The PDK used here is ASAP7 with modified .lib files: the timing, capacitance and power values were changed, while the .lef, .gds and wire RC files are unchanged. All results below are for the modified .lib, and differ from what the original PDK gives.

File: src/rtl/neuron_accumulator.sv
// Weighted-sum neuron stage: bias + sum(activation * weight) accumulated at full
// precision, then rounded (half toward +inf) and saturated to the signed output
// format consumed by sigmoid_function. One neuron in flight at a time.
module neuron_accumulator #(
    parameter int ACT_INT  = 1,
    parameter int ACT_FRAC = 9,
    parameter int W_INT    = 5,
    parameter int W_FRAC   = 5,
    parameter int OUT_INT  = 5,
    parameter int OUT_FRAC = 5,
    parameter int N_INPUTS = 8,
    parameter int ACC_W    = 26
) (
    input  logic                                 clk,
    input  logic                                 reset,
    input  logic                                 c_en,
    input  logic                                 start,
    input  logic signed [W_INT+W_FRAC-1:0]       bias,
    input  logic                                 in_valid,
    output logic                                 in_ready,
    input  logic        [ACT_INT+ACT_FRAC-1:0]   act_in,
    input  logic signed [W_INT+W_FRAC-1:0]       weight_in,
    output logic                                 out_valid,
    input  logic                                 out_ready,
    output logic signed [OUT_INT+OUT_FRAC-1:0]   data_out,
    output logic                                 sat_flag,
    output logic                                 busy
);

    localparam int AW = ACT_INT + ACT_FRAC;
    localparam int WW = W_INT + W_FRAC;
    localparam int OW = OUT_INT + OUT_FRAC;
    localparam int PW = AW + WW + 1;
    // Right shift that brings the product fraction down to the output fraction.
    localparam int S  = ACT_FRAC + W_FRAC - OUT_FRAC;
    localparam int CW = (N_INPUTS > 1) ? $clog2(N_INPUTS) : 1;

    // Output clip limits, held at one bit wider than the accumulator.
    localparam logic signed [ACC_W:0] OUT_MAX = (ACC_W+1)'((64'sd1 <<< (OW-1)) - 64'sd1);
    localparam logic signed [ACC_W:0] OUT_MIN = ~OUT_MAX;

    typedef enum logic [1:0] {
        IDLE  = 2'd0,
        ACCUM = 2'd1,
        ROUND = 2'd2,
        HOLD  = 2'd3
    } state_t;

    state_t                   state_q;
    logic signed [ACC_W-1:0]  acc_q;
    logic        [CW-1:0]     count_q;
    logic signed [OW-1:0]     data_q;
    logic                     out_valid_q;
    logic                     sat_q;

    logic signed [PW-1:0]     prod;
    logic signed [ACC_W-1:0]  acc_sum_d;
    logic signed [ACC_W:0]    acc_ext;
    logic signed [ACC_W:0]    round_d;
    logic signed [OW-1:0]     data_d;
    logic                     sat_d;

    // Activation is unsigned, so a zero MSB is prepended before the signed multiply.
    assign prod      = PW'($signed({1'b0, act_in})) * PW'(weight_in);
    assign acc_sum_d = acc_q + ACC_W'(prod);

    // One extra headroom bit so adding the rounding half can never wrap.
    assign acc_ext = {acc_q[ACC_W-1], acc_q};

    generate
        if (S > 0) begin : g_round
            localparam logic signed [ACC_W:0] HALF = $signed((ACC_W+1)'(1) << (S-1));
            assign round_d = (acc_ext + HALF) >>> S;
        end else begin : g_no_round
            assign round_d = acc_ext;
        end
    endgenerate

    // Saturate the rounded sum into the output range and flag any clipping.
    always_comb begin
        data_d = round_d[OW-1:0];
        sat_d  = 1'b0;
        if (round_d > OUT_MAX) begin
            data_d = OUT_MAX[OW-1:0];
            sat_d  = 1'b1;
        end else if (round_d < OUT_MIN) begin
            data_d = OUT_MIN[OW-1:0];
            sat_d  = 1'b1;
        end
    end

    // Control FSM with all datapath and output registers; c_en=0 freezes everything.
    always_ff @(posedge clk) begin
        if (reset) begin
            state_q     <= IDLE;
            acc_q       <= '0;
            count_q     <= '0;
            data_q      <= '0;
            out_valid_q <= 1'b0;
            sat_q       <= 1'b0;
        end else if (c_en) begin
            case (state_q)
                IDLE: begin
                    if (start) begin
                        // Align the bias binary point with the product binary point.
                        acc_q   <= ACC_W'(bias) <<< (ACT_FRAC + W_FRAC - W_FRAC);
                        count_q <= '0;
                        state_q <= ACCUM;
                    end
                end
                ACCUM: begin
                    if (in_valid) begin
                        acc_q   <= acc_sum_d;
                        count_q <= count_q + CW'(1);
                        if (count_q == CW'(N_INPUTS - 1)) begin
                            state_q <= ROUND;
                        end
                    end
                end
                ROUND: begin
                    data_q      <= data_d;
                    sat_q       <= sat_d;
                    out_valid_q <= 1'b1;
                    state_q     <= HOLD;
                end
                HOLD: begin
                    if (out_ready) begin
                        out_valid_q <= 1'b0;
                        state_q     <= IDLE;
                    end
                end
                default: state_q <= IDLE;
            endcase
        end
    end

    assign in_ready  = c_en && (state_q == ACCUM);
    assign busy      = (state_q != IDLE);
    assign out_valid = out_valid_q;
    assign data_out  = data_q;
    assign sat_flag  = sat_q;

endmodule
File: config.mk
export PLATFORM = asap7
export DESIGN_NAME = neuron_accumulator
export DESIGN_NICKNAME = d
export VERILOG_FILES = /design/src/rtl/neuron_accumulator.sv
export SDC_FILE = /design/constraint.sdc
export NUM_CORES = 1
export LEC_CHECK = 0
export BC_NLDM_LIB_FILES = /design/modified/asap7sc7p5t_AO_RVT_FF_nldm_211120.lib /design/modified/asap7sc7p5t_INVBUF_RVT_FF_nldm_220122.lib /design/modified/asap7sc7p5t_OA_RVT_FF_nldm_211120.lib /design/modified/asap7sc7p5t_SIMPLE_RVT_FF_nldm_211120.lib /design/modified/asap7sc7p5t_SEQ_RVT_FF_nldm_220123.lib
export BUFFER_PORTS_ARGS = -buffer_cell BUFx3_ASAP7_75t_R
export CAP_MARGIN = 20
export CELL_PAD_IN_SITES_DETAIL_PLACEMENT = 0
export CELL_PAD_IN_SITES_GLOBAL_PLACEMENT = 1
export CORE_UTILIZATION = 45
export CORNER = BC
export DETAILED_ROUTE_END_ITERATION = 6
export PLACE_DENSITY_LB_ADDON = 0.1
export SYNTH_ARGS = -nofsm -noshare
export SYNTH_HDL_FRONTEND = slang
export SYNTH_SLANG_ARGS = --single-unit
export TNS_END_PERCENT = 20
File: constraint.sdc
# times in ps, capacitances in fF
create_clock -name clk -period 2510 [get_ports clk]
set_clock_uncertainty 10 [all_clocks]
set_input_delay 251 -clock clk [delete_from_list [all_inputs] [get_ports clk]]
set_output_delay 251 -clock clk [all_outputs]
set_load 5 [all_outputs]
File: asap7_excerpts/config.mk
# Some lines of asap7/config.mk
# A value set with ?= is a default, which the design's own settings replace.
export DONT_USE_CELLS          = *x1p*_ASAP7* *xp*_ASAP7*
export DONT_USE_CELLS          += SDF* ICG*
export IO_PLACER_H             ?= M4
export IO_PLACER_V             ?= M5
export PLACE_DENSITY ?= 0.60
export MIN_ROUTING_LAYER       ?= M2
export MIN_CLK_ROUTING_LAYER   ?= M4
export MAX_ROUTING_LAYER       ?= M7
File: asap7_excerpts/tech.lef
# Some lines of asap7/lef/asap7_tech_1x_201209.lef
LAYER M1
  TYPE ROUTING ;
  DIRECTION VERTICAL ;
  PITCH 0.036 ;
  WIDTH 0.018 ;
END M1
LAYER M2
  TYPE ROUTING ;
  DIRECTION HORIZONTAL ;
  WIDTH 0.018 ;
  PITCH 0.045 0.036 ;
END M2
LAYER M3
  TYPE ROUTING ;
  DIRECTION VERTICAL ;
  PITCH 0.036 ;
  WIDTH 0.018 ;
END M3
LAYER M4
  TYPE ROUTING ;
  DIRECTION HORIZONTAL ;
  PITCH 0.048 ;
  WIDTH 0.024 ;
END M4
LAYER M5
  TYPE ROUTING ;
  DIRECTION VERTICAL ;
  PITCH 0.048 ;
  WIDTH 0.024 ;
END M5
LAYER M6
  TYPE ROUTING ;
  DIRECTION HORIZONTAL ;
  PITCH 0.064 ;
  WIDTH 0.032 ;
END M6
LAYER M7
  TYPE ROUTING ;
  DIRECTION VERTICAL ;
  PITCH 0.064 ;
  WIDTH 0.032 ;
  TYPE ROUTING ;
  DIRECTION VERTICAL ;
END M7
# Some lines of asap7/lef/asap7sc7p5t_28_R_1x_220121a.lef
SITE asap7sc7p5t
  CLASS CORE ;
  SIZE 0.054 BY 0.270 ;
END asap7sc7p5t
File: asap7_excerpts/setRC.tcl
# Some lines of asap7/setRC.tcl
# kohm/um and fF/um, for estimates until the routed wires are extracted.
set_layer_rc -layer M2 -resistance 4.62311E-02 -capacitance 1.84542E-01
set_layer_rc -layer M3 -resistance 3.63251E-02 -capacitance 1.53955E-01
set_layer_rc -layer M4 -resistance 2.03083E-02 -capacitance 1.89434E-01
set_layer_rc -layer M5 -resistance 1.93005E-02 -capacitance 1.71593E-01
set_layer_rc -layer M6 -resistance 1.18619E-02 -capacitance 1.76146E-01
set_layer_rc -layer M7 -resistance 1.25311E-02 -capacitance 1.47030E-01
set_wire_rc -signal -resistance 3.23151E-02 -capacitance 1.73323E-01
set_wire_rc -clock -resistance 5.13971E-02 -capacitance 1.44549E-01
File: asap7_excerpts/modified/cells.lib
/* modified .lib (not the original values) */
/* An excerpt, not the whole library; the values are the modified ones that the flow read. Cells:
   for some kinds of gate, the type with the most total area after synthesis (run 1). It also covers
   part of the worst setup path after synthesis (run 1). Delay tables are given for some arcs of
   that path, cut to the rows and columns near its slews and loads. Of an arc's conditions, only
   those that set its delay on the path are kept. The other tables are samples, cut to their first
   index points. Units and nominal conditions, the same in each file, are given once. Everything
   else is left out. */
/* /design/modified/asap7sc7p5t_AO_RVT_FF_nldm_211120.lib (modified) */
library (asap7sc7p5t_AO_RVT_FF_nldm_211120) {
  delay_model : table_lookup;
  capacitive_load_unit (1,ff);
  leakage_power_unit : "1pW";
  time_unit : "1ps";
  voltage_unit : "1V";
  input_threshold_pct_fall : 50;
  input_threshold_pct_rise : 50;
  nom_voltage : 0.77;
  output_threshold_pct_fall : 50;
  output_threshold_pct_rise : 50;
  slew_lower_threshold_pct_fall : 10;
  slew_lower_threshold_pct_rise : 10;
  slew_upper_threshold_pct_fall : 90;
  slew_upper_threshold_pct_rise : 90;
  lu_table_template (delay_template_7x7_x1) {
    variable_1 : input_net_transition;
    variable_2 : total_output_net_capacitance;
  }
  cell (AO21x1_ASAP7_75t_R) {
    area : 0.08748;
    leakage_power () {
      value : 57.4106;
    }
    pin (Y) {
      direction : output;
      function : "(A1 * A2) + (B)";
      timing () {
        related_pin : "A1";
        timing_sense : positive_unate;
        timing_type : combinational;
        cell_rise (delay_template_7x7_x1) {
          index_1 ("5, 10, 20");
          index_2 ("0.72, 1.44, 2.88");
          values ( \
            "17.1046, 20.2601, 25.912", \
            "18.3226, 21.4831, 27.1275", \
            "20.339, 23.5574, 29.2619" \
          );
        }
      }
    }
    pin (A1) {
      direction : input;
      capacitance : 0.471206;
      rise_capacitance : 0.471206;
      fall_capacitance : 0.464814;
    }
    pin (A2) {
      direction : input;
      capacitance : 0.481971;
      rise_capacitance : 0.481971;
      fall_capacitance : 0.481841;
    }
    pin (B) {
      direction : input;
      capacitance : 0.482192;
      rise_capacitance : 0.476382;
      fall_capacitance : 0.482192;
    }
  }
}
/* /design/modified/asap7sc7p5t_INVBUF_RVT_FF_nldm_220122.lib (modified) */
library (asap7sc7p5t_INVBUF_RVT_FF_nldm_211120) {
  lu_table_template (delay_template_7x7_x1) {
    variable_1 : input_net_transition;
    variable_2 : total_output_net_capacitance;
  }
  cell (BUFx2_ASAP7_75t_R) {
    area : 0.0729;
    leakage_power () {
      value : 51.3174;
    }
    pin (Y) {
      direction : output;
      function : "A";
      timing () {
        related_pin : "A";
        timing_sense : positive_unate;
        timing_type : combinational;
        cell_fall (delay_template_7x7_x1) {
          index_1 ("5, 10, 20, 40, 80");
          index_2 ("5.76, 11.52");
          values ( \
            "28.1604, 38.2263", \
            "30.4954, 40.5582", \
            "35.044, 45.0457", \
            "42.313, 52.4461", \
            "52.3362, 62.7498" \
          );
        }
      }
    }
    pin (A) {
      direction : input;
      capacitance : 0.530879;
      rise_capacitance : 0.530879;
      fall_capacitance : 0.53057;
    }
  }
  cell (INVx1_ASAP7_75t_R) {
    area : 0.04374;
    leakage_power () {
      value : 19.5697;
    }
    pin (Y) {
      direction : output;
      function : "!A";
      timing () {
        related_pin : "A";
        timing_sense : negative_unate;
        timing_type : combinational;
        cell_rise (delay_template_7x7_x1) {
          index_1 ("20, 40");
          index_2 ("1.44, 2.88, 5.76");
          values ( \
            "12.2479, 17.0388, 25.0986", \
            "16.3094, 22.7271, 32.4451" \
          );
        }
      }
    }
    pin (A) {
      direction : input;
      capacitance : 0.519624;
      rise_capacitance : 0.519595;
      fall_capacitance : 0.519624;
    }
  }
}
/* /design/modified/asap7sc7p5t_OA_RVT_FF_nldm_211120.lib (modified) */
library (asap7sc7p5t_OA_RVT_FF_nldm_211120) {
  lu_table_template (delay_template_7x7_x1) {
    variable_1 : input_net_transition;
    variable_2 : total_output_net_capacitance;
  }
  cell (OA21x2_ASAP7_75t_R) {
    area : 0.10206;
    leakage_power () {
      value : 59.1965;
    }
    pin (Y) {
      direction : output;
      function : "(A1 * B) + (A2 * B)";
    }
    pin (A1) {
      direction : input;
      capacitance : 0.494686;
      rise_capacitance : 0.488096;
      fall_capacitance : 0.494686;
    }
    pin (A2) {
      direction : input;
      capacitance : 0.518792;
      rise_capacitance : 0.518792;
      fall_capacitance : 0.518737;
    }
    pin (B) {
      direction : input;
      capacitance : 0.509057;
      rise_capacitance : 0.509057;
      fall_capacitance : 0.503402;
    }
  }
  cell (OA31x2_ASAP7_75t_R) {
    area : 0.2187;
    pin (Y) {
      direction : output;
      function : "(A1 * B1) + (A2 * B1) + (A3 * B1)";
      timing () {
        related_pin : "A1";
        timing_sense : positive_unate;
        timing_type : combinational;
        cell_fall (delay_template_7x7_x1) {
          index_1 ("5, 10, 20");
          index_2 ("1.44, 2.88");
          values ( \
            "33.9758, 38.9591", \
            "35.7961, 40.7652", \
            "38.9707, 43.9566" \
          );
        }
      }
    }
    pin (A1) {
      direction : input;
      capacitance : 0.781487;
      rise_capacitance : 0.766985;
      fall_capacitance : 0.781487;
    }
    pin (A2) {
      direction : input;
      capacitance : 0.784933;
      rise_capacitance : 0.772203;
      fall_capacitance : 0.784933;
    }
    pin (A3) {
      direction : input;
      capacitance : 0.926952;
      rise_capacitance : 0.926952;
      fall_capacitance : 0.92568;
    }
    pin (B1) {
      direction : input;
      capacitance : 0.444931;
      rise_capacitance : 0.444931;
      fall_capacitance : 0.438912;
    }
  }
}
/* /design/modified/asap7sc7p5t_SIMPLE_RVT_FF_nldm_211120.lib (modified) */
library (asap7sc7p5t_SIMPLE_RVT_FF_nldm_250407) {
  lu_table_template (delay_template_7x7) {
    variable_1 : input_net_transition;
    variable_2 : total_output_net_capacitance;
  }
  power_lut_template (power_template_7x7) {
    variable_1 : input_transition_time;
    variable_2 : total_output_net_capacitance;
  }
  cell (AND2x2_ASAP7_75t_R) {
    area : 0.08748;
    cell_leakage_power : 70.3699;
    leakage_power () {
      value : 70.3699;
    }
    pin (Y) {
      direction : output;
      function : "(A * B)";
      timing () {
        related_pin : "A";
        timing_sense : positive_unate;
        timing_type : combinational;
        cell_fall (delay_template_7x7) {
          index_1 ("20, 40");
          index_2 ("1.44, 2.88, 5.76");
          values ( \
            "23.7788, 26.4877, 31.1004", \
            "30.0979, 32.9263, 37.6394" \
          );
        }
      }
    }
    pin (A) {
      direction : input;
      capacitance : 0.503319;
      rise_capacitance : 0.503319;
      fall_capacitance : 0.49327;
    }
    pin (B) {
      direction : input;
      capacitance : 0.51354;
      rise_capacitance : 0.512764;
      fall_capacitance : 0.51354;
    }
  }
  cell (FAx1_ASAP7_75t_R) {
    area : 0.20412;
    cell_leakage_power : 139.613;
    leakage_power () {
      value : 139.613;
    }
    pin (CON) {
      direction : output;
      function : "(!A * !B) + (!A * !CI) + (!B * !CI)";
      timing () {
        related_pin : "A";
        timing_sense : negative_unate;
        timing_type : combinational;
        when : "(B * !CI)";
        cell_rise (delay_template_7x7) {
          index_1 ("10, 20");
          index_2 ("0.72, 1.44");
          values ( \
            "29.8768, 37.2344", \
            "34.6829, 42.0402" \
          );
        }
      }
      internal_power () {
        related_pin : "CI";
        rise_power (power_template_7x7) {
          index_1 ("5, 10, 20");
          index_2 ("0.72, 1.44, 2.88");
          values ( \
            "0.546882, 0.550649, 0.553423", \
            "0.538834, 0.54474, 0.549842", \
            "0.526171, 0.534785, 0.543142" \
          );
        }
      }
    }
    pin (SN) {
      direction : output;
      function : "(A * B * !CI) + (A * !B * CI) + (!A * B * CI) + (!A * !B * !CI)";
    }
    pin (A) {
      direction : input;
      capacitance : 1.73679;
      rise_capacitance : 1.73679;
      fall_capacitance : 1.73519;
    }
    pin (B) {
      direction : input;
      capacitance : 1.90568;
      rise_capacitance : 1.9029;
      fall_capacitance : 1.90568;
    }
    pin (CI) {
      direction : input;
      capacitance : 1.4036;
      rise_capacitance : 1.40168;
      fall_capacitance : 1.4036;
    }
  }
  cell (NAND2x1_ASAP7_75t_R) {
    area : 0.08748;
    cell_leakage_power : 37.9719;
    leakage_power () {
      value : 37.9719;
    }
    pin (Y) {
      direction : output;
      function : "(!A) + (!B)";
      timing () {
        related_pin : "A";
        timing_sense : negative_unate;
        timing_type : combinational;
        cell_rise (delay_template_7x7) {
          index_1 ("5, 10, 20");
          index_2 ("0.72, 1.44");
          values ( \
            "8.14269, 10.2451", \
            "9.86368, 11.9786", \
            "12.909, 15.4254" \
          );
        }
      }
    }
    pin (A) {
      direction : input;
      capacitance : 1.13293;
      rise_capacitance : 1.13293;
      fall_capacitance : 1.09758;
    }
    pin (B) {
      direction : input;
      capacitance : 1.13458;
      rise_capacitance : 1.13289;
      fall_capacitance : 1.13458;
    }
  }
  cell (NOR2x1_ASAP7_75t_R) {
    area : 0.08748;
    cell_leakage_power : 21.1015;
    leakage_power () {
      value : 21.1015;
    }
    pin (Y) {
      direction : output;
      function : "(!A * !B)";
      timing () {
        related_pin : "A";
        timing_sense : negative_unate;
        timing_type : combinational;
        cell_rise (delay_template_7x7) {
          index_1 ("5, 10");
          index_2 ("0.72, 1.44, 2.88");
          values ( \
            "9.54156, 12.1981, 17.3939", \
            "11.2554, 13.9967, 19.2186" \
          );
        }
      }
    }
    pin (A) {
      direction : input;
      capacitance : 1.05676;
      rise_capacitance : 1.02117;
      fall_capacitance : 1.05676;
    }
    pin (B) {
      direction : input;
      capacitance : 1.07106;
      rise_capacitance : 1.07106;
      fall_capacitance : 1.06916;
    }
  }
  cell (OR2x2_ASAP7_75t_R) {
    area : 0.08748;
    pin (Y) {
      direction : output;
      function : "(A) + (B)";
      timing () {
        related_pin : "B";
        timing_sense : positive_unate;
        timing_type : combinational;
        cell_fall (delay_template_7x7) {
          index_1 ("80, 160, 320");
          index_2 ("1.44, 2.88");
          values ( \
            "36.1621, 39.1874", \
            "46.2261, 49.5544", \
            "60.5633, 64.243" \
          );
        }
      }
    }
    pin (A) {
      direction : input;
      capacitance : 0.459295;
      rise_capacitance : 0.449209;
      fall_capacitance : 0.459295;
    }
    pin (B) {
      direction : input;
      capacitance : 0.457634;
      rise_capacitance : 0.457634;
      fall_capacitance : 0.457177;
    }
  }
  cell (OR3x1_ASAP7_75t_R) {
    area : 0.08748;
    cell_leakage_power : 57.5173;
    leakage_power () {
      value : 57.5173;
    }
    pin (Y) {
      direction : output;
      function : "(A) + (B) + (C)";
    }
    pin (A) {
      direction : input;
      capacitance : 0.522956;
      rise_capacitance : 0.522956;
      fall_capacitance : 0.521974;
    }
    pin (B) {
      direction : input;
      capacitance : 0.49055;
      rise_capacitance : 0.481168;
      fall_capacitance : 0.49055;
    }
    pin (C) {
      direction : input;
      capacitance : 0.517014;
      rise_capacitance : 0.50653;
      fall_capacitance : 0.517014;
    }
  }
  cell (XNOR2x2_ASAP7_75t_R) {
    area : 0.16038;
    cell_leakage_power : 140.472;
    leakage_power () {
      value : 140.472;
    }
    pin (Y) {
      direction : output;
      function : "(A * B) + (!A * !B)";
      internal_power () {
        related_pin : "B";
        rise_power (power_template_7x7) {
          index_1 ("5, 10, 20");
          index_2 ("1.44, 2.88, 5.76");
          values ( \
            "1.07626, 1.09324, 1.10766", \
            "1.06598, 1.08195, 1.09724", \
            "1.05974, 1.07603, 1.09147" \
          );
        }
      }
    }
    pin (A) {
      direction : input;
      capacitance : 0.919904;
      rise_capacitance : 0.914455;
      fall_capacitance : 0.919904;
    }
    pin (B) {
      direction : input;
      capacitance : 0.862189;
      rise_capacitance : 0.862189;
      fall_capacitance : 0.780484;
    }
  }
  cell (XOR2x2_ASAP7_75t_R) {
    area : 0.16038;
    pin (Y) {
      direction : output;
      function : "(A * !B) + (!A * B)";
      timing () {
        related_pin : "B";
        timing_sense : non_unate;
        timing_type : combinational;
        cell_rise (delay_template_7x7) {
          index_1 ("20, 40");
          index_2 ("1.44, 2.88");
          values ( \
            "53.8694, 58.8538", \
            "62.2841, 67.2463" \
          );
        }
      }
    }
    pin (A) {
      direction : input;
      capacitance : 0.846452;
      rise_capacitance : 0.780911;
      fall_capacitance : 0.846452;
    }
    pin (B) {
      direction : input;
      capacitance : 0.919479;
      rise_capacitance : 0.919479;
      fall_capacitance : 0.91392;
    }
  }
}
/* /design/modified/asap7sc7p5t_SEQ_RVT_FF_nldm_220123.lib (modified) */
library (asap7sc7p5t_SEQ_RVT_FF_nldm_220123) {
  lu_table_template (delay_template_7x7) {
    variable_1 : input_net_transition;
    variable_2 : total_output_net_capacitance;
  }
  power_lut_template (passive_power_template_7x1) {
    variable_1 : input_transition_time;
  }
  cell (DFFHQNx1_ASAP7_75t_R) {
    area : 0.2916;
    leakage_power () {
      value : 84.3909;
    }
    pin (QN) {
      direction : output;
      function : "IQN";
      timing () {
        related_pin : "CLK";
        timing_sense : non_unate;
        timing_type : rising_edge;
        cell_rise (delay_template_7x7) {
          index_1 ("5, 10");
          index_2 ("0.72, 1.44, 2.88");
          values ( \
            "45.5691, 50.0664, 57.4194", \
            "47.6925, 52.1361, 59.4975" \
          );
        }
      }
    }
    pin (CLK) {
      direction : input;
      capacitance : 0.433268;
      rise_capacitance : 0.429483;
      fall_capacitance : 0.433268;
      internal_power () {
        when : "(!D * !QN)";
        fall_power (passive_power_template_7x1) {
          index_1 ("5, 10");
          values ( \
            "1.06571, 1.05711" \
          );
        }
      }
    }
    pin (D) {
      direction : input;
      capacitance : 0.51572;
      rise_capacitance : 0.51572;
      fall_capacitance : 0.513982;
    }
    ff (IQN,IQNN) {
      clocked_on : "CLK";
      next_state : "!D";
    }
  }
}
(results with the modified .lib)
# Word-level counts from Yosys, hierarchy flattened
# Cells that the tools add are included.
classes:
  add_sub_neg: 3
  n_mul: 1
  div_mod_pow: 0
  order_cmp: 2
  eq_ne: 8
  shift: 0
  n_mux: 17
  n_bitwise: 0
  n_reduce_logical: 9
op_table:
  columns: ["operator", "n"]
  rows:
  - ["26-bit two-way mux", 2]
  - ["26-bit one-hot mux with 2 select lines", 1]
  - ["26-bit by 10-bit adder with 27-bit output (second input constant)", 1]
  - ["26-bit by 21-bit adder with 26-bit output", 1]
  - ["11-bit by 10-bit multiplier with 21-bit output", 1]
  - ["10-bit two-way mux", 2]
  - ["18-bit by 10-bit greater-than comparator with 1-bit output (second input constant)", 1]
  - ["18-bit by 10-bit less-than comparator with 1-bit output (second input constant)", 1]
  - ["2-bit two-way mux", 4]
  - ["2-bit inequality test (second input constant)", 4]
  - ["2-bit one-hot mux with 4 select lines", 1]
  - ["3-bit two-way mux", 2]
  - ["3-bit one-hot mux with 2 select lines", 1]
  - ["2-bit nonzero test", 3]
  - ["5-bit AND reduction", 1]
  - ["2-bit equality test (second input constant)", 2]
  - ["4-bit AND reduction", 1]
  - ["3-bit by 1-bit adder with 3-bit output (second input constant)", 1]
  - ["3-bit equality test (second input constant)", 1]
  - ["1-bit two-way mux", 3]
  - ["3-bit AND reduction", 1]
  - ["2-bit by 1-bit equality test with 1-bit output (second input constant)", 1]
  - ["2-bit logical NOT", 1]
  - ["1-bit one-hot mux with 2 select lines", 1]
  - ["other kinds (2)", 2]
totals:
  ff_bits: 43
  latchBits: 0
  ramBits: 0
  romBits: 0
  inputBits: 36
  output_inout_bits: 14
  elab_cells: 46
  n_memories: 0

# Longest topological paths before layout
# Gate-level depths: netlist (run 1).
depth:
  word_depth: 4
  depth_mapped: 22
  depth_no_buf: 21

# Least setup slack after synthesis (run 1)
# No wires, ideal clock.
synth_path:
  path_kind: "input port to flip-flop"
  startpoint: "input weight_in[9]"
  endpoint: "register acc_q[22]"
  setup_time_ps: 16.7
  t_arrival_ps: 1254.4
  required_ps: 2483.3
  slack_ps: 1228.9
  cell_stages: 20
  n_path_buf: 2
  path_cell_list: "BUFx2 BUFx2 AND2x2 FAx1 INVx1 FAx1 INVx1 FAx1 FAx1 FAx1 OR2x2 MAJx2 MAJx2 MAJx2 OA21x2 OA21x2 OA31x2 OA33x2 XOR2x2 OAI22x1"
synth_between:
  elab_chain_len: 4
synth_lines:
  columns: ["item", "line", "text"]
  rows:
  - ["start: declaration", "22", "input logic signed [W_INT+W_FRAC-1:0] weight_in,"]
  - ["11-bit by 10-bit multiplier with 21-bit output", "64", "assign prod = PW'($signed({1'b0, act_in})) * PW'(weight_in);"]
  - ["26-bit by 21-bit adder with 26-bit output", "65", "assign acc_sum_d = acc_q + ACC_W'(prod);"]
  - ["26-bit two-way mux", "112", "if (in_valid) begin"]
  - ["26-bit one-hot mux with 2 select lines", "102", "case (state_q)"]
  - ["end signal: assignment", "106", "acc_q <= ACC_W'(bias) <<< (ACT_FRAC + W_FRAC - W_FRAC);"]
  - ["end signal: assignment", "113", "acc_q <= acc_sum_d;"]
  - ["end: declaration", "50", "logic signed [ACC_W-1:0] acc_q;"]
# Every way passes these cells. The select of a mux whose other input is x is not followed.
# A chain may end at the register's enable or synchronous reset.

# Worst setup path after layout (run 1)
layout_path:
  startpoint: "input act_in[0]"
  endpoint: "register acc_q[22]"
layout_between:
  elab_chain_len: 4
layout_lines:
  columns: ["item", "line", "text"]
  rows:
  - ["start: declaration", "21", "input logic [ACT_INT+ACT_FRAC-1:0] act_in,"]
  - ["11-bit by 10-bit multiplier with 21-bit output", "64", null]
  - ["26-bit by 21-bit adder with 26-bit output", "65", null]
  - ["26-bit two-way mux", "112", null]
  - ["26-bit one-hot mux with 2 select lines", "102", null]
# Every way passes these cells. The select of a mux whose other input is x is not followed.

# The excerpt's cells in the synthesized netlist (run 1)
synth_cell_usage:
  columns: ["cell_type", "n", "area_um2"]
  rows:
  - ["FAx1", 80, 16.330]
  - ["DFFHQNx1", 43, 12.539]
  - ["XNOR2x2", 66, 10.585]
  - ["AND2x2", 111, 9.710]
  - ["INVx1", 149, 6.517]
  - ["OA21x2", 44, 4.491]
  - ["NAND2x1", 43, 3.762]
  - ["NOR2x1", 38, 3.324]
  - ["BUFx2", 45, 3.280]
  - ["XOR2x2", 19, 3.047]
  - ["AO21x1", 23, 2.012]
  - ["OR3x1", 23, 2.012]
  - ["OR2x2", 17, 1.487]
  - ["OA31x2", 3, 0.656]
  - ["other types (21)", 134, 16.927]
  - ["all cells", 838, 96.680]

# Worst setup path after synthesis (run 1), arc by arc
# No wires, ideal clock.
synth_launch:
  path_kind: "input port to flip-flop"
  input_arrival_ps: 251.0
synth_arcs:
  columns: ["cell_type", "arc", "edge_in_out", "in_slew_ps", "load_cap_fF", "arc_delay_ps"]
  rows:
  - ["BUFx2", "A to Y", "fall to fall", 0.0, 6.69, 27.5]
  - ["BUFx2", "A to Y", "fall to fall", 28.3, 5.84, 38.2]
  - ["AND2x2", "A to Y", "fall to fall", 26.0, 1.74, 26.2]
  - ["FAx1", "A to CON", "fall to rise", 10.1, 0.52, 27.9]
  - ["FAx1", "CON to SN", "rise to fall", 44.9, 0.52, 25.4]
  - ["INVx1", "A to Y", "fall to rise", 35.5, 1.90, 17.3]
  - ["FAx1", "B to CON", "rise to fall", 21.3, 0.52, 30.8]
  - ["FAx1", "CON to SN", "fall to rise", 35.8, 0.52, 28.5]
  - ["INVx1", "A to Y", "rise to fall", 45.6, 1.91, 16.3]
  - ["FAx1", "B to SN", "fall to fall", 20.4, 1.91, 88.2]
  - ["FAx1", "B to CON", "fall to rise", 70.0, 1.90, 74.8]
  - ["FAx1", "CON to SN", "rise to fall", 95.9, 1.40, 45.3]
  - ["FAx1", "CI to CON", "fall to rise", 73.0, 2.99, 87.8]
  - ["FAx1", "CON to SN", "rise to fall", 122.5, 2.30, 61.2]
  - ["OR2x2", "B to Y", "fall to fall", 102.3, 0.92, 37.8]
  - ["MAJx2", "C to Y", "fall to fall", 11.2, 1.41, 40.9]
  - ["MAJx2", "C to Y", "fall to fall", 22.5, 0.92, 44.3]
  - ["MAJx2", "C to Y", "fall to fall", 20.2, 0.50, 42.0]
  - ["OA21x2", "B to Y", "fall to fall", 17.8, 1.41, 32.5]
  - ["OA21x2", "A1 to Y", "fall to fall", 16.1, 1.70, 39.1]
  - ["OA31x2", "A1 to Y", "fall to fall", 17.4, 1.71, 39.1]
  - ["OA33x2", "A2 to Y", "fall to fall", 20.4, 0.91, 61.8]
  - ["XOR2x2", "B to Y", "fall to rise", 23.3, 0.88, 53.3]
  - ["OAI22x1", "B1 to Y", "rise to fall", 14.3, 0.51, 17.1]
synth_capture:
  t_arrival_ps: 1254.4
  required_ps: 2483.3
  slack_ps: 1228.9

(results with the modified .lib)
==> results of run 1 <==
==> worst reg2reg max path, delay by kind of cell, from the launching register on <==
kind                       cells  stage delay [ps]
AOI/OAI and AO/OA              7              284
xor gates and xnor gates       2              127
adders and majority gates      6              452
buffers and inverters          1               15
DFF                            1               52
and+or+nand+nor                2               54
==> state kept, by name, summed over array words and instances, names as in the netlist <==
name,flops
acc_q,26
data_out,10
state_q,2
sat_flag,1
out_valid,1
count_q,3
==> final timing paths <==
check                                               from                        to  slack, ps
worst max register to register     acc_q[4]$_SDFFE_PP0P_    acc_q[22]$_SDFFE_PP0P_       1505
worst max-delay path                           act_in[0]    acc_q[22]$_SDFFE_PP0P_       1250
worst min-delay path            data_out[2]$_SDFFE_PP0P_  data_out[2]$_SDFFE_PP0P_         45
worst min register to register  data_out[2]$_SDFFE_PP0P_  data_out[2]$_SDFFE_PP0P_         45
==> logic make-up (layout without fill, tap and decap cells) <==
family,count (synthesis),after routing,synth area share
AND/OR/NAND/NOR,283,283,0.261
XOR/XNOR,85,85,0.141
adder cells (fa/ha/maj),95,95,0.189
AO/OA/AOI/OAI,138,138,0.178
flip-flops,43,43,0.130
buffers and inverters,194,206,0.101
==> power by group through the flow <==
stage | clock network [mW] | logic, mW | registers (mW)
final | 0.0171 | 0.213 | 0.0445
after detailed placement | 0 | 0.214 | 0.0461
after global placement | 0 | 0.212 | 0.0461
after global routing | 0.0181 | 0.224 | 0.0448
after floorplan | 0 | 0.199 | 0.0446
after CTS | 0.0175 | 0.214 | 0.0446
==> final cells by class <==
type / instances / area, sq um
Clock inverter: 3 / 0.962
Tap cell: 106 / 3.09
Clock buffer: 5 / 0.510
Multi-Input combinational cell: 601 / 74.3
Sequential cell: 43 / 12.5
Inverter: 149 / 6.52
Timing Repair Buffer: 49 / 4.29
Fill cell: 1134 / 106
==> through the flow <==
step	setup slack [ps]	cell area (sq um)	utilization	total power, mW	hold WS [ps]
2_1_floorplan	1229	96.7	-	0.244	41.8
3_3_place_gp	1197	101	0.483	0.258	43.3
3_5_place_dp	1178	101	0.483	0.260	43.3
4_1_cts	1248	102	0.490	0.276	45.6
5_1_grt	1215	102	0.490	0.287	48.2
6_report	1250	102	0.490	0.274	45.1
==> synthesized netlist by cell type, drive strengths merged (19+ instances only) <==
| library cell | number |
|---|---|
| AND3 | 29 |
| NOR2 | 38 |
| NAND2 | 43 |
| INV | 149 |
| OA21 | 44 |
| AO21 | 23 |
| FA | 80 |
| XNOR2 | 66 |
| XOR2 | 19 |
| DFFHQN | 43 |
| OR3 | 23 |
| BUF | 45 |
| AND2 | 111 |
==> per-layer routing <==
layer	vias up	track usage	share of wire
M1	2517	-	-
M4	28	0.0126	0.066
M2	3858	0.224	0.44
M6	0	0	0
M5	0	0.0120	0.015
M7	-	0	0
M3	282	0.161	0.48
==> results_dict.tcl, run 1 <==
set metrics [dict create \
    grt_pass1_wl_microns 3130 \
    placed_cells 948 \
    status "completed" \
    crit_cells 20 \
    crit_path_start_kind "input pin" \
    antenna_cells 0 \
    crit_path_max_incr_delay_ps 94 \
    avgSynthCellArea_sq_um 0.115 \
    p_comb_frac 0.775 \
    clk_pin_slew_ps 27 \
    die-width_microns 16.7 \
    ios 50 \
    finalNetCount 965 \
    min_path_cells 1 \
    cts.htree.levels 2 \
    num_vias 6685 \
    critPathCaptureType "register" \
    cp_max_fo 12 \
    die_area_sq_um 277 \
    drv_slew 0 \
    grt_usage 0.0843 \
    hp-class "register to register" \
    p_per_area_nw_per_um2 2680 \
    synth_area_leader_cell "FAx1" \
    required_ps 2554 \
    drtPass1Iterations 4 \
    routed_wl_microns 1900 \
    finalSetupTns_ps 0 \
    wl_m2_microns 842 \
    ys_top_cells_by_area "FAx1 (17%), DFFHQNx1 (13%), XNOR2x2 (11%)" \
    max_freq_ghz 0.794 \
    synth_top_area_frac 0.169 \
    overflow 0 \
    viasPerCell 6.99 \
    maxCapViolCount 0 \
    core_sq_um 209 \
    async_flop_share 0 \
    root_buffer "BUFx4" \
    ctsHoldBuffers 0 \
    grt_pass1_vias 6299 \
    ys_types 35 \
    grt_max_degree 33 \
    hpwlAfterDp_microns 1600 \
    fin_cells 956 \
    path_cells "BUFx3 -> AND2x2 -> FAx1 -> INVx1 -> AND3x1 -> FAx1 -> XOR2x2 -> FAx1 -> FAx1 -> FAx1 -> MAJx2 -> MAJx2 -> AO221x1 -> OA21x2 -> OA21x2 -> OA21x2 -> OA31x2 -> OA33x2 -> XOR2x2 -> OAI22x1" \
    cts_buffers 5 \
    cpMaxStageDelayCell "FAx1" \
    initial_utilization 0.463 \
    synth-main-ff-cell "DFFHQNx1" \
    syn_nets 954 \
    wl_m3_microns 903 \
    worstMarginPinSlew_ps 257 \
    cts_setup_buffers 0 \
    cts_resized 0 \
    power_frac_clock 0.062 \
    die_h_microns 16.7 \
    switchingPower_mw 0.100 \
    p_int_mw 0.174 \
    syn2layout_area_growth_pct 5.76 \
    cts_max_path_buffers 2 \
    final_layout_size_suffix_gt1_frac 0.411 \
    ys_ff_latch 43 \
    drtIter0Drc 144 \
    dr_wl_m4_microns 125 \
    final_common_cell "INVx1" \
    clock_latency_ps 64 \
    layout_common_cells "INVx1 (149), AND2x2 (111), FAx1 (80), XNOR2x2 (66), BUFx3 (49)" \
    hold_violations 0 \
    period_share 0.502 \
    num_rows 53 \
    setup_viol 0 \
    place.gp.congestion 0.570 \
    drc 0 \
    cpLargestDelayFamily "adder cells" \
    slew_headroom 0.198 \
    finalCriticalPeriod_ps 1260 \
    critPathKind "input pin to register" \
    syn_inst 838 \
    ant_nets 0 \
    avgRoutedWirePerCell_microns 1.99 \
    p_sw_frac 0.366 \
    yosys_warnings 1 \
    crit_arrival_ps 1303 \
    vdd_ir_drop_max_mv 0.997 \
    rsz0062_at_grt "no" \
    cts_tree "done" \
    yosysSeqAreaShare 0.130 \
    cpMostUsedCell "FAx1" \
    leakage_nw 55.7 \
    crit_buf_inv 2 \
    netlist_area_sq_um 96.7 \
    portBuffers 49 \
    reg2reg_depth 18 \
    seqPwrFrac 0.162 \
    cts.sinks 43 \
]
No activity file was read; power rests on OpenSTA's default activity.
==> run 2: changes to the inputs <==
clock period = 1300 ps   (was 2510 ps; I/O delays follow)
(results with the modified .lib)
==> run 2 against run 1 <==
  * Clock power is 84% higher
  * Total power grew 94%
  * Die area unchanged
  * Sequential share of layout area increased by 0.060 points
==> results_dict.tcl, run 2 (same netlist as run 1, synthesis figures left out) <==
set metrics [dict create \
    finalCriticalPeriod_ps 1135 \
    leakage_nw 55.8 \
    avgRoutedWirePerCell_microns 1.96 \
    cts_setup_buffers 0 \
    vdd_ir_drop_max_mv 2.20 \
    largest_reg_flops 26 \
    drtIter0Drc 165 \
    place_area_sq_um 101 \
    finalNetCount 967 \
    cts.sinks 43 \
    die-width_microns 16.7 \
    root_buffer "BUFx4" \
    stdcell_area_sq_um 102 \
    path_cells "BUFx3 -> AND2x2 -> FAx1 -> INVx1 -> AND3x1 -> FAx1 -> XOR2x2 -> FAx1 -> FAx1 -> FAx1 -> MAJx2 -> MAJx2 -> AO221x1 -> OA21x2 -> OA21x2 -> OA21x2 -> OA31x2 -> OA33x2 -> XOR2x2 -> OAI22x1" \
    grt_max_degree 33 \
    timing.rr.end "acc_q[22]$_SDFFE_PP0P_" \
    required_ps 1343 \
    worst_hold_path.endpoint "data_out[3]$_SDFFE_PP0P_" \
    worstHoldStart "data_out[3]$_SDFFE_PP0P_" \
    hold_ws_ps 45.1 \
    drv_slew 0 \
    max_freq_ghz 0.881 \
    final_core_util 0.488 \
    cts_resized 0 \
    grt_pass1_wl_microns 3150 \
    top_register "acc_q" \
    pre_cts_ws_ps 89.8 \
    period_share 0.873 \
    r2r_slack_ps 299 \
    worstMarginPinSlew_ps 257 \
    core_sq_um 209 \
    min_path_cells 1 \
    cpMaxStageDelayCell "FAx1" \
    total_power_mw 0.532 \
    num_vias 6588 \
    overflow 0 \
    viasPerCell 6.88 \
    drtPass1Iterations 4 \
    portBuffers 49 \
    cpMostUsedCell "FAx1" \
    reg2reg_depth 18 \
    hpwlAfterDp_microns 1600 \
    crit_path_max_incr_delay_ps 95 \
    hp-class "register to register" \
    clk_pin_slew_ps 25 \
    r2r-start "acc_q[4]$_SDFFE_PP0P_" \
    ant_nets 0 \
    setup_viol 0 \
    cts_buffers 5 \
    syn2layout_area_growth_pct 5.25 \
    cts_tree "done" \
    cp_max_fo 12 \
    initial_utilization 0.463 \
    placed_cells 950 \
    layout_common_cells "INVx1 (149), AND2x2 (111), FAx1 (80), XNOR2x2 (66), BUFx3 (51)" \
    critPathCaptureType "register" \
    ios 50 \
    grt_pass1_vias 6390 \
    crit_arrival_ps 1178 \
    clock_latency_ps 63 \
    p_per_area_nw_per_um2 5230 \
    rsz0062_at_grt "no" \
    fin_ws_ps 165 \
    cts_max_path_buffers 2 \
    place.gp.congestion 0.574 \
    grt_usage 0.0845 \
    die_h_microns 16.7 \
    num_rows 53 \
    final_layout_size_suffix_gt1_frac 0.412 \
    routed_wl_microns 1870 \
    finalSetupTns_ps 0 \
    crit_path_start_kind "input pin" \
    status "completed" \
    slew_headroom 0.197 \
    final_common_cell "INVx1" \
    maxCapViolCount 0 \
    fin_cells 958 \
    drc 0 \
    die_area_sq_um 277 \
    critPathKind "input pin to register" \
    cts.htree.levels 2 \
    hold_violations 0 \
    antenna_cells 0 \
    ctsHoldBuffers 0 \
]
==> run 2: where the power goes <==
group          leakage [nW]  internal [mW]  switching [mW]
clock                 0.362         0.0153          0.0162
combinational          51.5          0.243           0.171
sequential             3.95         0.0803         0.00574
total                  55.8          0.339           0.193
==> run 2: worst max path at each step <==
stage | startpoint | to | cells after the start
floorplan | weight_in[9] | acc_q[22]$_SDFFE_PP0P_ | 20
global placement | act_in[0] | acc_q[22]$_SDFFE_PP0P_ | 20
detailed placement | act_in[0] | acc_q[22]$_SDFFE_PP0P_ | 20
CTS | act_in[0] | acc_q[22]$_SDFFE_PP0P_ | 20
global route | act_in[0] | acc_q[22]$_SDFFE_PP0P_ | 20
finish | act_in[0] | acc_q[22]$_SDFFE_PP0P_ | 20
==> run 2: area by class of cell <==
| class | instances | area, sq um |
|---|---|---|
| sequential | 43 | 12.5 |
| fill | 1175 | 107 |
| inverter | 149 | 6.52 |
| clock buffer | 5 | 0.510 |
| clock inverter | 3 | 0.292 |
| multi-input combinational | 601 | 74.3 |
| tap | 106 | 3.09 |
| timing repair buffer | 51 | 4.46 |
==> run 2: worst max-delay path: cells and delay by family <==
kind                     cells  cell delay (ps)
adder cells (fa/ha/maj)      7              538
AO/OA/AOI/OAI                7              283
XOR/XNOR                     2              127
AND/OR/NAND/NOR              2               56
buffers and inverters        2               41
==> run 2: routing by layer <==
| layer | global-route usage | wire, microns | vias to the layer above |
|---|---|---|---|
| M7 | 0 | 0 | - |
| M6 | 0 | 0 | 0 |
| M5 | 0.0113 | 27 | 0 |
| M4 | 0.0139 | 125 | 25 |
| M3 | 0.163 | 892 | 263 |
| M2 | 0.222 | 828 | 3779 |
| M1 | - | - | 2521 |
==> run 3: changes to the inputs <==
GPL_TIMING_DRIVEN = 1   (was unset)
RECOVER_POWER = 50   (was unset)
(results with the modified .lib)
==> run 3 against run 2 <==
  * Maximum frequency is essentially flat
  * Critical path depth is the same
  * Critical path type unchanged
  * Routed wire length stayed put
  * Largest power group unchanged
==> results_dict.tcl, run 3 (same netlist as run 1, synthesis figures left out) <==
set metrics [dict create \
    clk_pin_slew_ps 25 \
    largest_reg_flops 26 \
    r2r-start "acc_q[4]$_SDFFE_PP0P_" \
    cp_max_fo 12 \
    overflow 0 \
    hold_violations 0 \
    avgRoutedWirePerCell_microns 1.96 \
    hpwlAfterDp_microns 1600 \
    layout_common_cells "INVx1 (149), AND2x2 (111), FAx1 (80), XNOR2x2 (66), OA21x2 (44)" \
    total_power_mw 0.532 \
    ctsHoldBuffers 0 \
    status "completed" \
    ios 50 \
    root_buffer "BUFx4" \
    finalCriticalPeriod_ps 1135 \
    place.gp.congestion 0.574 \
    worstHoldStart "data_out[3]$_SDFFE_PP0P_" \
    max_freq_ghz 0.881 \
    crit_start "act_in[0]" \
    drc 0 \
    die_h_microns 16.7 \
    final_layout_size_suffix_gt1_frac 0.412 \
    grt_pass1_vias 6390 \
    drv_slew 0 \
    cts_setup_buffers 0 \
    required_ps 1343 \
    drtIter0Drc 165 \
    antenna_cells 0 \
    crit_arrival_ps 1178 \
    finalNetCount 967 \
    portBuffers 49 \
    die-width_microns 16.7 \
    ant_nets 0 \
    viasPerCell 6.88 \
    cts.sinks 43 \
    grt_max_degree 33 \
    num_rows 53 \
    n_fill_cell 1184 \
    rsz0062_at_grt "no" \
    period_share 0.873 \
    leakage_nw 55.5 \
    p_per_area_nw_per_um2 5230 \
    drtPass1Iterations 4 \
    core_sq_um 209 \
    cts_tree "done" \
    hp-class "register to register" \
    die_area_sq_um 277 \
    final_common_cell "INVx1" \
    cts.htree.levels 2 \
    clock_latency_ps 63 \
    initial_utilization 0.463 \
    grt_usage 0.0845 \
    critPathKind "input pin to register" \
    crit_path_start_kind "input pin" \
    top_register "acc_q" \
    num_vias 6588 \
    slew_headroom 0.197 \
    critPathCaptureType "register" \
    syn2layout_area_growth_pct 5.05 \
    grt_pass1_wl_microns 3150 \
    routed_wl_microns 1870 \
    worstMarginPinSlew_ps 257 \
    maxCapViolCount 0 \
    cts_resized 0 \
    hold_ws_ps 45.1 \
    setup_viol 0 \
    cts_buffers 5 \
    vdd_ir_drop_max_mv 2.20 \
    cts_max_path_buffers 2 \
    finalSetupTns_ps 0 \
]
## run 3: layout make-up
class                   count  area (sq um)  share of cell area
clock buffers               5         0.510             0.00502
clock inverters             3         0.292             0.00287
inverters                 149          6.52              0.0642
multi-input cells         601          74.3               0.732
flip-flops and latches     43          12.5               0.123
well taps                 106          3.09              0.0304
repair buffers             51          4.27              0.0421
## run 3: metal layers
| layer | vias up | wire length (microns) | track usage |
|---|---|---|---|
| M7 | - | 0 | 0 |
| M6 | 0 | 0 | 0 |
| M5 | 0 | 27 | 0.0113 |
| M4 | 25 | 122 | 0.0139 |
| M3 | 263 | 893 | 0.163 |
| M2 | 3779 | 831 | 0.222 |
| M1 | 2521 | - | - |
## run 3: metrics by stage
| step | utilization | area (sq um) | setup slack [ps] | instances |
|---|---|---|---|---|
| finish | 0.487 | 102 | 165 | 958 |
| CTS | 0.488 | 102 | 160 | 958 |
| global placement | 0.484 | 101 | 108 | 950 |
| global route | 0.487 | 102 | 130 | 958 |
| floorplan | - | 96.7 | 140 | 838 |
| detailed placement | 0.484 | 101 | 89.8 | 950 |
## run 3: path summary, 6_finish.rpt
| check | slack [ps] | endpoint | cells after the start |
|---|---|---|---|
| setup / recovery | 165 | acc_q[22]$_SDFFE_PP0P_ | 20 |
| hold reg to reg | 45 | data_out[3]$_SDFFE_PP0P_ | 1 |
| hold / removal | 45 | data_out[3]$_SDFFE_PP0P_ | 1 |
| setup reg to reg | 299 | acc_q[22]$_SDFFE_PP0P_ | 18 |
## run 3: where the power goes
part,switching (mW),internal [mW],total (mW)
clock network,0.0162,0.0153,0.0315
logic,0.171,0.243,0.414
registers,0.00574,0.0803,0.0861
## run 3: critical path: stages
cell and delay (ps):
BUFx3 26, AND2x2 27, FAx1 90, INVx1 15, AND3x1 30, FAx1 93
XOR2x2 72, FAx1 95, FAx1 71, FAx1 69, MAJx2 74, MAJx2 46
AO221x1 37, OA21x2 43, OA21x2 41, OA21x2 40, OA31x2 41, OA33x2 63
XOR2x2 55, OAI22x1 18
